## src/rtl/apb_master_arbiter.sv

```systemverilog
// Two-port APB master for the timer register block: round-robin grant between
// r0 (CPU) and r1 (DMA/debug), SETUP/ACCESS sequencing, pready timeout abort.
module apb_master_arbiter #(
  parameter int AW      = 32,
  parameter int DW      = 32,
  parameter int TIMEOUT = 16
) (
  input  logic          pclk,
  input  logic          preset,
  input  logic          r0_req,
  input  logic          r0_write,
  input  logic [AW-1:0] r0_addr,
  input  logic [DW-1:0] r0_wdata,
  output logic          r0_done,
  output logic [DW-1:0] r0_rdata,
  output logic          r0_err,
  input  logic          r1_req,
  input  logic          r1_write,
  input  logic [AW-1:0] r1_addr,
  input  logic [DW-1:0] r1_wdata,
  output logic          r1_done,
  output logic [DW-1:0] r1_rdata,
  output logic          r1_err,
  output logic          psel,
  output logic          penable,
  output logic          pwrite,
  output logic [AW-1:0] paddr,
  output logic [DW-1:0] pwdata,
  input  logic [DW-1:0] prdata,
  input  logic          pready,
  input  logic          pslverr
);

  // state    | meaning
  // S_IDLE   | bus idle, arbitrate and latch the winning request
  // S_SETUP  | psel=1, penable=0
  // S_ACCESS | psel=1, penable=1, wait for pready or timeout
  // S_RESP   | bus idle, done pulse to the granted port
  typedef enum logic [1:0] {S_IDLE, S_SETUP, S_ACCESS, S_RESP} state_t;

  localparam int CW = (TIMEOUT > 0) ? $clog2(TIMEOUT + 1) : 1;
  localparam logic [CW-1:0] TO_MAX = CW'(TIMEOUT);

  state_t        state;
  logic          last;
  logic          gnt;
  logic          win;
  logic          timed_out;
  logic [CW-1:0] to_cnt;
  logic [DW-1:0] rsp_rdata;
  logic          rsp_err;

  always_comb begin
    win = 1'b0;
    if (r0_req && r1_req) win = ~last;
    else if (r1_req)      win = 1'b1;
  end

  // The counter reaches TIMEOUT after TIMEOUT low cycles; the abort is taken in
  // the following ACCESS cycle unless pready arrives there.
  always_comb timed_out = (TIMEOUT != 0) && (to_cnt == TO_MAX);

  always_comb begin
    rsp_err   = 1'b1;
    rsp_rdata = '0;
    if (pready) begin
      rsp_err   = pslverr;
      rsp_rdata = pwrite ? '0 : prdata;
    end
  end

  always_ff @(posedge pclk) begin
    if (preset) begin
      state    <= S_IDLE;
      last     <= 1'b1;
      gnt      <= 1'b0;
      to_cnt   <= '0;
      psel     <= 1'b0;
      penable  <= 1'b0;
      pwrite   <= 1'b0;
      paddr    <= '0;
      pwdata   <= '0;
      r0_done  <= 1'b0;
      r0_rdata <= '0;
      r0_err   <= 1'b0;
      r1_done  <= 1'b0;
      r1_rdata <= '0;
      r1_err   <= 1'b0;
    end else begin
      r0_done <= 1'b0;
      r1_done <= 1'b0;
      case (state)
        S_IDLE: begin
          if (r0_req || r1_req) begin
            gnt    <= win;
            last   <= win;
            psel   <= 1'b1;
            pwrite <= win ? r1_write : r0_write;
            paddr  <= win ? r1_addr  : r0_addr;
            pwdata <= win ? r1_wdata : r0_wdata;
            state  <= S_SETUP;
          end
        end
        S_SETUP: begin
          penable <= 1'b1;
          to_cnt  <= '0;
          state   <= S_ACCESS;
        end
        S_ACCESS: begin
          if (pready || timed_out) begin
            if (gnt) begin
              r1_done  <= 1'b1;
              r1_rdata <= rsp_rdata;
              r1_err   <= rsp_err;
            end else begin
              r0_done  <= 1'b1;
              r0_rdata <= rsp_rdata;
              r0_err   <= rsp_err;
            end
            psel    <= 1'b0;
            penable <= 1'b0;
            pwrite  <= 1'b0;
            paddr   <= '0;
            pwdata  <= '0;
            state   <= S_RESP;
          end else if (TIMEOUT != 0) begin
            to_cnt <= to_cnt + CW'(1);
          end
        end
        S_RESP:  state <= S_IDLE;
        default: state <= S_IDLE;
      endcase
    end
  end

endmodule

```

## config.mk

```make
export PLATFORM = asap7
export DESIGN_NAME = apb_master_arbiter
export DESIGN_NICKNAME = d
export VERILOG_FILES = /design/src/rtl/apb_master_arbiter.sv
export SDC_FILE = /design/constraint.sdc
export NUM_CORES = 1
export LEC_CHECK = 0
export BUFFER_PORTS_ARGS = -buffer_cell BUFx2_ASAP7_75t_R
export CORE_MARGIN = 2
export CORE_UTILIZATION = 56
export CORNER = WC
export DETAILED_ROUTE_END_ITERATION = 7
export PLACE_DENSITY = 0.84
export SLEW_MARGIN = 30
export SYNTH_ARGS = -nofsm -noshare
export SYNTH_HDL_FRONTEND = slang
export SYNTH_SLANG_ARGS = --single-unit
```

## constraint.sdc

```tcl
# times in ps, capacitances in fF
create_clock -name pclk -period 1090 [get_ports pclk]
set_clock_uncertainty 15 [all_clocks]
set_input_delay 272.5 -clock pclk [delete_from_list [all_inputs] [get_ports pclk]]
set_output_delay 272.5 -clock pclk [all_outputs]
set_load 1 [all_outputs]
```

==> flow_summary.yaml, run 1 <==
critical_path:
  critical_path.most_common_cell: "OA21x2"
  worstPathCellList: "BUFx2 > INVx1 > OA21x2 > BUFx2 > AND2x2 > OA21x2 > OA21x2"
  crit_slowest_cell: "BUFx2"
  path_class: "input port to flip-flop"
  setup.worst_path.end_class: "flip-flop"
  r2r_slack_ps: 495
  regToRegStartpoint: "state[1]"
  worst_ep_arrival_time_ps: 695
  crit_start: "r0_req"
  crit_fanout: 38
  worst-endpoint-required_ps: 1167
  start_kind: "input port"
  cp_slowest_stage_delay_ps: 123
sta:
  maxSlewHeadroom_pct: 30.45
  period_share_pct: 56.69
  tightest_slew_ps: 222.6
  fin_crit_ps: 617.9
  rsz0062_at_grt: "false"
  finalSetupViolations: 0
  finalMaxSlewViolations: 0
  finalHoldViolations: 0
  finalSetupTns_ps: 0
  max_freq_mhz: 1618
  hold_slack_ps: 72.10
cells_and_area:
  syn_to_final_growth_pct: 17.17
  final_cells: 1259
  fin_util_pct: 67.28
  n_antenna_cell: 0
  drive_gt1_share_pct: 51.43
  final_nets: 1314
global_route:
  gr-total-overflow: 0
  grt_use_total_pct: 9.719
  grt_pass1_vias: 7783
  grt_pass1_wl_um: 4059
  grt_max_degree: 80
  grt_use_m2_pct: 19.11
  use_m4_pct: 7.116
  use_m3_pct: 17.23
  top_usage_layer: "M2"
route:
  drt-total-wl_um: 2722
  vias: 8438
  first_iter_violations: 206
  vias_per_cell: 6.702
  dr.pass1.iters: 4
  drc: 0
  postRouteAntennaNets: 0
  detail_route.wl_per_cell_um: 2.162
clocking:
  cts.root.buffer_cell: "BUFx4"
  path_clk_slew_ps: 22
  cts.repair.resized: 0
  cts.sinks: 144
  post-cts-setup-buffer-count: 0
  cts_htree_levels: 4
  clk_path_buf_depth: 2
  postCtsHoldBufs: 0
  clkLatencyLatePin_ps: 123
  numCtsBuffers: 17
  cts_tree: "done"
placed_design:
  dpl.cell_count: 1229
  hpwl_um: 2147
  place.gp.congestion: 0.5772
  numPortBuffers: 302
hold_path:
  holdCritStartpoint: "r0_err"
  holdCritPathClass: "flip-flop to flip-flop"
power_and_ir_drop:
  power.density_mw_per_mm2: 2695
  leakagePower_nw: 1791
  ir_drop_uv: 1309
  total_power_mw: 0.3492
flow_run:
  drv_cap: 0
logic_synthesis:
  synth_cells: 936
  ys_top_cells_by_area: "DFFHQNx1, OA21x2, AO21x1, AND2x2, AND3x1"
  yosys_warnings: 1
  synth.ff_latch_count: 144
  synth_top_area_share_pct: 37.97
  syn-cell-area_um2: 110.6
  yosysTopAreaCell: "DFFHQNx1"
  syn_area_per_cell_um2: 0.1182
  synth_seq_area_share_pct: 37.97
  synth_cell_types: 28
  synth_nets: 1104
die:
  fp.dieH_um: 18.05
  coreArea_um2: 192.6
  fp-row-count: 51
  fp.dieArea_um2: 325.9
  ios: 303
  die_w_um: 18.05
  start_util_pct: 57.42
outcome:
  status: "complete, no violations"
[worst max-delay path, delay by kind of cell]
| kind | cells | cell delay (ps) |
|---|---|---|
| AOI/OAI and AO/OA | 3 | 176 |
| buffers and inverters | 3 | 173 |
| and+or+nand+nor | 1 | 57 |
[metrics by stage]
stage / setup slack, ps / instance area, um2
floorplan: 523.8 / 110.6
CTS: 477.2 / 129.6
global placement: 253.0 / 123.0
detailed placement: 353.5 / 124.3
finish: 472.1 / 129.6
global route: 467.3 / 129.6
[state kept, by name, indices dropped and copies added (netlist names), 2 cells and up]
name / flops
r1_rdata: 32
r0_rdata: 32
paddr: 32
state: 2
pwdata: 32
to_cnt: 5
[worst paths after layout]
check | end | cells after the start
max | paddr[17] | 7
min reg2reg | r0_err | 1
max reg2reg | r0_rdata[3] | 7
min | r0_err | 1
[routing by layer]
layer	share of wire (%)	wire length, um	vias up
M6	0	0	0
M5	8.4	230	0
M7	0	0	-
M2	34	935	4215
M1	-	-	3404
M4	16	434	170
M3	41	1122	649
[area by class of cell]
class / instances / area, um2
Clock buffer: 24 / 4.724
Clock inverter: 6 / 0.5103
Timing Repair Buffer: 320 / 24.01
Fill cell: 1059 / 63.01
Tap cell: 102 / 2.974
Sequential cell: 144 / 41.99
Multi-Input combinational cell: 516 / 48.90
Inverter: 147 / 6.459
[where the power goes]
part | internal [mW] | leakage [nW] | switching (mW) | total [mW]
sequential | 0.140 | 382 | 0.00489 | 0.145
combinational | 0.0451 | 1300 | 0.0387 | 0.0851
clock | 0.0721 | 105 | 0.0471 | 0.119
total | 0.257 | 1790 | 0.0907 | 0.349
[cell usage after synthesis]
cell,count
OA211x2,56
DFFHQNx1,144
AO21x1,97
NOR2x2,1
BUFx2,58
BUFx6f,36
NAND2x2,2
OR3x1,29
AND3x1,84
BUFx12f,4
BUFx3,30
AOI211x1,2
OR4x1,2
NOR2x1,44
BUFx4f,1
OA21x2,89
AOI21x1,1
INVx1,147
AND3x2,1
OR5x1,1
AO22x1,1
NAND2x1,3
AND4x1,3
AO32x1,2
AO21x2,2
AND2x2,91
AND2x4,2
OAI21x1,3
[placed cells by master (no fill, tap or decap)]
cell type	netlist	final
AO21x2	2	2
OAI21x1	3	3
OA21x2	89	89
BUFx6f	36	6
BUFx4f	1	6
AOI211x1	2	2
OR3x1	29	29
OA211x2	56	56
AND3x2	1	1
BUFx24	0	1
AND2x4	2	2
NAND2x2	2	2
DFFHQNx1	144	144
BUFx10	0	19
NOR2x1	44	44
INVx3	0	5
AND2x2	91	91
AOI21x1	1	1
BUFx2	58	307
AO21x1	97	97
AO32x1	2	2
AND3x1	84	84
OR5x1	1	1
BUFx4	0	2
OR4x1	2	2
AND4x1	3	3
AO22x1	1	1
INVx1	147	146
NOR2x2	1	1
NAND2x1	3	3
INVx5	0	1
INVx6	0	1
BUFx3	30	3
[logic make-up (layout without fill, tap and decap cells)]
kind of cell,count (synthesis),in the layout,synth area share (%)
buf+inv,276,497,17.81
simple gates,263,263,21.17
compound gates,253,253,23.05
flops,144,144,37.97
Power figures use the tool's default switching activity.
==> run 2, diff against run 1 <==
Settings changed: CORE_UTILIZATION 56 to 52, PLACE_DENSITY 0.84 to 0.79.
Clock period 1090 ps to 600 ps, I/O delays scaled along.
==> flow_summary.yaml, run 2 (same netlist as run 1, synthesis figures left out) <==
outcome:
  status: "complete, no violations"
clocking:
  post-cts-setup-buffer-count: 0
  cts_tree: "done"
  postCtsHoldBufs: 0
  clk_path_buf_depth: 2
  path_clk_slew_ps: 23
  cts.sinks: 144
  clkLatencyLatePin_ps: 122
  cts.repair.resized: 0
  cts.root.buffer_cell: "BUFx4"
  cts_htree_levels: 4
  numCtsBuffers: 17
power_and_ir_drop:
  power.density_mw_per_mm2: 4947
  ir_drop_uv: 1902
  leakagePower_nw: 1817
cells_and_area:
  ff_latch_area_um2: 41.99
  final_nets: 1318
  drive_gt1_share_pct: 51.68
  layout.cells.most_common_list: "BUFx2, INVx1, DFFHQNx1, AO21x1, AND2x2"
  nFillCells: 1161
  layout_commonest_cell: "BUFx2"
  multi_input_area_um2: 48.90
  syn_to_final_growth_pct: 18.64
  fin_util_pct: 63.12
  n_antenna_cell: 0
placed_design:
  numPortBuffers: 302
  hpwl_um: 2107
  place.gp.congestion: 0.5374
  pre_cts_slack_ps: 97.91
sta:
  finalSetupTns_ps: 0
  finalHoldViolations: 0
  finalMaxSlewViolations: 0
  maxSlewHeadroom_pct: 40.28
  fin_crit_ps: 470.8
  rsz0062_at_grt: "false"
  period_share_pct: 78.46
  finalSetupViolations: 0
  setup_ws_ps: 129.2
  tightest_slew_ps: 191.1
  max_freq_mhz: 2124
critical_path:
  regToRegStartpoint: "to_cnt[0]"
  worst-endpoint-required_ps: 698
  cp_slowest_stage_delay_ps: 101
  worstPathCellList: "AND4x1 > AO21x2 > AO21x2 > BUFx3 > NOR2x1 > OA21x2"
  start_kind: "flip-flop"
  setup.worst_path.end_class: "flip-flop"
  crit_fanout: 29
  worst_ep_arrival_time_ps: 569
  critical_path.most_common_cell: "AO21x2"
  crit_slowest_cell: "DFFHQNx1"
  path_class: "flip-flop to flip-flop"
  crit_start: "to_cnt[0]"
hold_path:
  holdCritPathClass: "input port to flip-flop"
  holdCritStartpoint: "preset"
die:
  fp-row-count: 53
  die_w_um: 18.58
  fp.dieArea_um2: 345.3
  coreArea_um2: 207.9
  start_util_pct: 53.20
  ios: 303
  fp.dieH_um: 18.58
route:
  dr.pass1.iters: 4
  vias_per_cell: 6.552
  detail_route.wl_per_cell_um: 2.136
  drt-total-wl_um: 2711
  first_iter_violations: 178
  postRouteAntennaNets: 0
  vias: 8314
  drc: 0
flow_run:
  drv_cap: 0
global_route:
  gr-total-overflow: 0
  grt_use_total_pct: 9.281
  grt_max_degree: 68
  grt_pass1_vias: 7832
  grt_pass1_wl_um: 4093
==> run 2: final timing paths <==
| path | to | slack, ps | depth (start not counted) |
|---|---|---|---|
| worst max register to register | pwdata[2] | 129 | 6 |
| worst max-delay path | pwdata[2] | 129 | 6 |
| worst min register to register | penable | 71 | 1 |
| worst min-delay path | state[1] | 61 | 2 |
==> run 2: layout make-up <==
cell class	count	area share [%]
multi-input combinational	516	37.27
sequential	144	32.00
timing repair buffer	324	18.78
inverter	147	4.923
clock buffer	21	3.545
tap	106	2.356
clock inverter	11	1.122
==> run 2: where the power goes <==
group	switching (mW)	internal [mW]
Combinational	0.0701	0.0825
Clock	0.0952	0.137
Sequential	0.00876	0.253
==> run 2: per-stage QoR <==
stage / hold WS (ps) / instances / power [mW] / cell area [um2]
after floorplan: 67.41 / 936 / 0.3941 / 110.6
after global placement: 70.70 / 1230 / 0.4215 / 124.0
after detailed placement: 70.52 / 1235 / 0.4245 / 124.7
after CTS: 55.37 / 1267 / 0.6526 / 130.8
after global routing: 53.79 / 1269 / 0.6694 / 131.2
final: 60.73 / 1269 / 0.6490 / 131.2
==> run 2: per-layer routing <==
metal	vias to the layer above	routed length, um	global-route usage [%]
M6	0	0	0
M4	181	413	6.479
M7	-	0	0
M5	0	239	4.919
M1	3415	-	-
M2	4149	917	18.14
M3	569	1141	16.56
==> run 2: worst max-delay path, delay by kind of cell (launching register included) <==
| family | cells | cell delay [ps] |
|---|---|---|
| flops | 1 | 101 |
| compound gates | 3 | 151 |
| simple gates | 2 | 93 |
| buf+inv | 1 | 90 |
==> run 3, diff against run 2 <==
Settings changed: ABC_AREA from default to 1, CORE_UTILIZATION 52 to 53.
Clock period 600 ps to 484 ps, I/O delays scaled along.
==> flow_summary.yaml, run 3 <==
cells_and_area:
  fin_util_pct: 68.23
  layout_commonest_cell: "BUFx2"
  layout.cells.most_common_list: "BUFx2, INVx1, AOI21x1, DFFHQNx1, OAI21x1"
  final_cells: 1407
  final_area_um2: 153.2
  final_nets: 1453
  syn_to_final_growth_pct: 24.88
  drive_gt1_share_pct: 32.85
  n_antenna_cell: 0
  nFillCells: 1177
critical_path:
  setup.worst_path.end_class: "flip-flop"
  r2r-end: "r0_rdata[27]"
  regToRegStartpoint: "to_cnt[0]"
  crit_slowest_cell: "DFFHQNx1"
  worstPathCellList: "NAND2x2 > NOR2x2 > NAND2x1 > AOI21x1 > BUFx6f > NAND3x1 > AOI21x1"
  cp_slowest_stage_delay_ps: 108
  start_kind: "flip-flop"
  critical_path.most_common_cell: "AOI21x1"
  reg2reg_depth: 7
  r2r_slack_ps: 62
  critical_path.top_delay_family: "flip-flops"
  crit_fanout: 21
  worst-endpoint-required_ps: 565
  worst_ep_arrival_time_ps: 503
  path_class: "flip-flop to flip-flop"
  cp_num_buf_inv: 1
power_and_ir_drop:
  leakagePower_nw: 1857
  total_power_mw: 0.8602
  ir_drop_uv: 2170
  power.density_mw_per_mm2: 5615
logic_synthesis:
  yosysTopAreaCell: "DFFHQNx1"
  yosys_most_used_dff: "DFFHQNx1"
  synth_cell_types: 24
  syn_area_per_cell_um2: 0.1229
  synth_nets: 1166
  synth.ff_latch_count: 144
  yosys-top-cells-count: "INVx1, DFFHQNx1, AOI21x1"
  synth_seq_area_share_pct: 34.23
  yosysMostFrequentCell: "INVx1"
  async_reset_ff_share_pct: 0
  synth_cells: 998
  syn-cell-area_um2: 122.7
  ys_top_cells_by_area: "DFFHQNx1, AOI21x1, OAI21x1, NAND3x1, INVx1"
  yosys_warnings: 1
  synth_top_area_share_pct: 34.23
global_route:
  use_m4_pct: 8.001
  grt_use_total_pct: 9.820
  grt_pass1_wl_um: 4665
  grt_pass1_vias: 8771
  gr-total-overflow: 0
  top_usage_layer: "M2"
  grt_use_m2_pct: 20.30
  use_m3_pct: 16.72
  grt_max_degree: 67
outcome:
  status: "complete, no violations"
placed_design:
  numPortBuffers: 302
  pre_cts_slack_ps: 22.04
  dpl.cell_count: 1372
  hpwl_um: 2403
  place.gp.congestion: 0.5624
  placed_cell_area_um2: 145.7
sta:
  maxSlewHeadroom_pct: 43.63
  rsz0062_at_grt: "false"
  max_freq_mhz: 2369
  setup_ws_ps: 61.84
  finalSetupTns_ps: 0
  tightest_slew_ps: 180.4
  period_share_pct: 87.22
  fin_crit_ps: 422.2
  finalSetupViolations: 0
  finalHoldViolations: 0
  finalMaxSlewViolations: 0
  hold_slack_ps: 13.31
clocking:
  cts.sinks: 144
  cts.root.buffer_cell: "BUFx4"
  postCtsHoldBufs: 0
  cts_tree: "done"
  post-cts-setup-buffer-count: 0
  cts.repair.resized: 0
  numCtsBuffers: 17
  clkLatencyLatePin_ps: 124
  clk_path_buf_depth: 2
  path_clk_slew_ps: 24
  cts_htree_levels: 4
die:
  fp-row-count: 55
  die_w_um: 19.21
  fp.dieArea_um2: 369.1
  fp.dieH_um: 19.21
  coreArea_um2: 224.5
  ios: 303
  start_util_pct: 54.64
route:
  first_iter_violations: 169
  vias_per_cell: 6.618
  dr.pass1.iters: 4
  detail_route.wl_per_cell_um: 2.144
  drt-total-wl_um: 3017
  drc: 0
  postRouteAntennaNets: 0
  vias: 9312
flow_run:
  drv_cap: 0
hold_path:
  min_to: "pwrite"
  hold_depth: 2
  holdCritPathClass: "input port to flip-flop"
  holdCritStartpoint: "preset"
run 3: cell types whose count changed after synthesis, moves of 56 or more:
cell,previous run,this run
AOI21x1,1,142
OAI21x1,3,136
AND2x2,91,2
NAND2x1,3,85
OA21x2,89,7
NAND3x1,0,65
OA211x2,56,0
run 3: report_power, final:
part / switching [mW] / internal, mW
Combinational: 0.139 / 0.0912
Sequential: 0.00669 / 0.309
Clock: 0.116 / 0.196
Total: 0.262 / 0.597
run 3: worst max path at each step:
| stage | startpoint | endpoint | cells past startpoint |
|---|---|---|---|
| 2_1_floorplan | r0_req | pwdata[10] | 7 |
| 6_report | to_cnt[0] | r0_rdata[27] | 7 |
| 5_1_grt | state[0] | paddr[23] | 6 |
| 3_5_place_dp | pready | r1_rdata[9] | 7 |
| 4_1_cts | to_cnt[0] | r1_rdata[9] | 6 |
| 3_3_place_gp | r1_req | paddr[7] | 7 |
run 3: layer usage:
metal  wire length [um]  vias up
M1                    -     3738
M2                 1051     4780
M3                 1235      629
M4                  533      163
M5                  196        2
M6                    0        0
M7                    0        -
run 3: cells by family after synthesis:
| logic type | synth area share [%] |
|---|---|
| AOI/OAI and AO/OA | 30.56 |
| buffers and inverters | 13.05 |
| and+or+nand+nor | 22.17 |
| DFF | 34.23 |
run 3: cell type report:
type,count,area [um2],area share (%)
Tap cell,110,3.208,2.094
Inverter,199,8.908,5.815
Sequential cell,144,42.03,27.44
Timing Repair Buffer,348,28.20,18.41
Clock buffer,24,5.511,3.598
Multi-Input combinational cell,575,64.68,42.22
Clock inverter,7,0.6561,0.4283
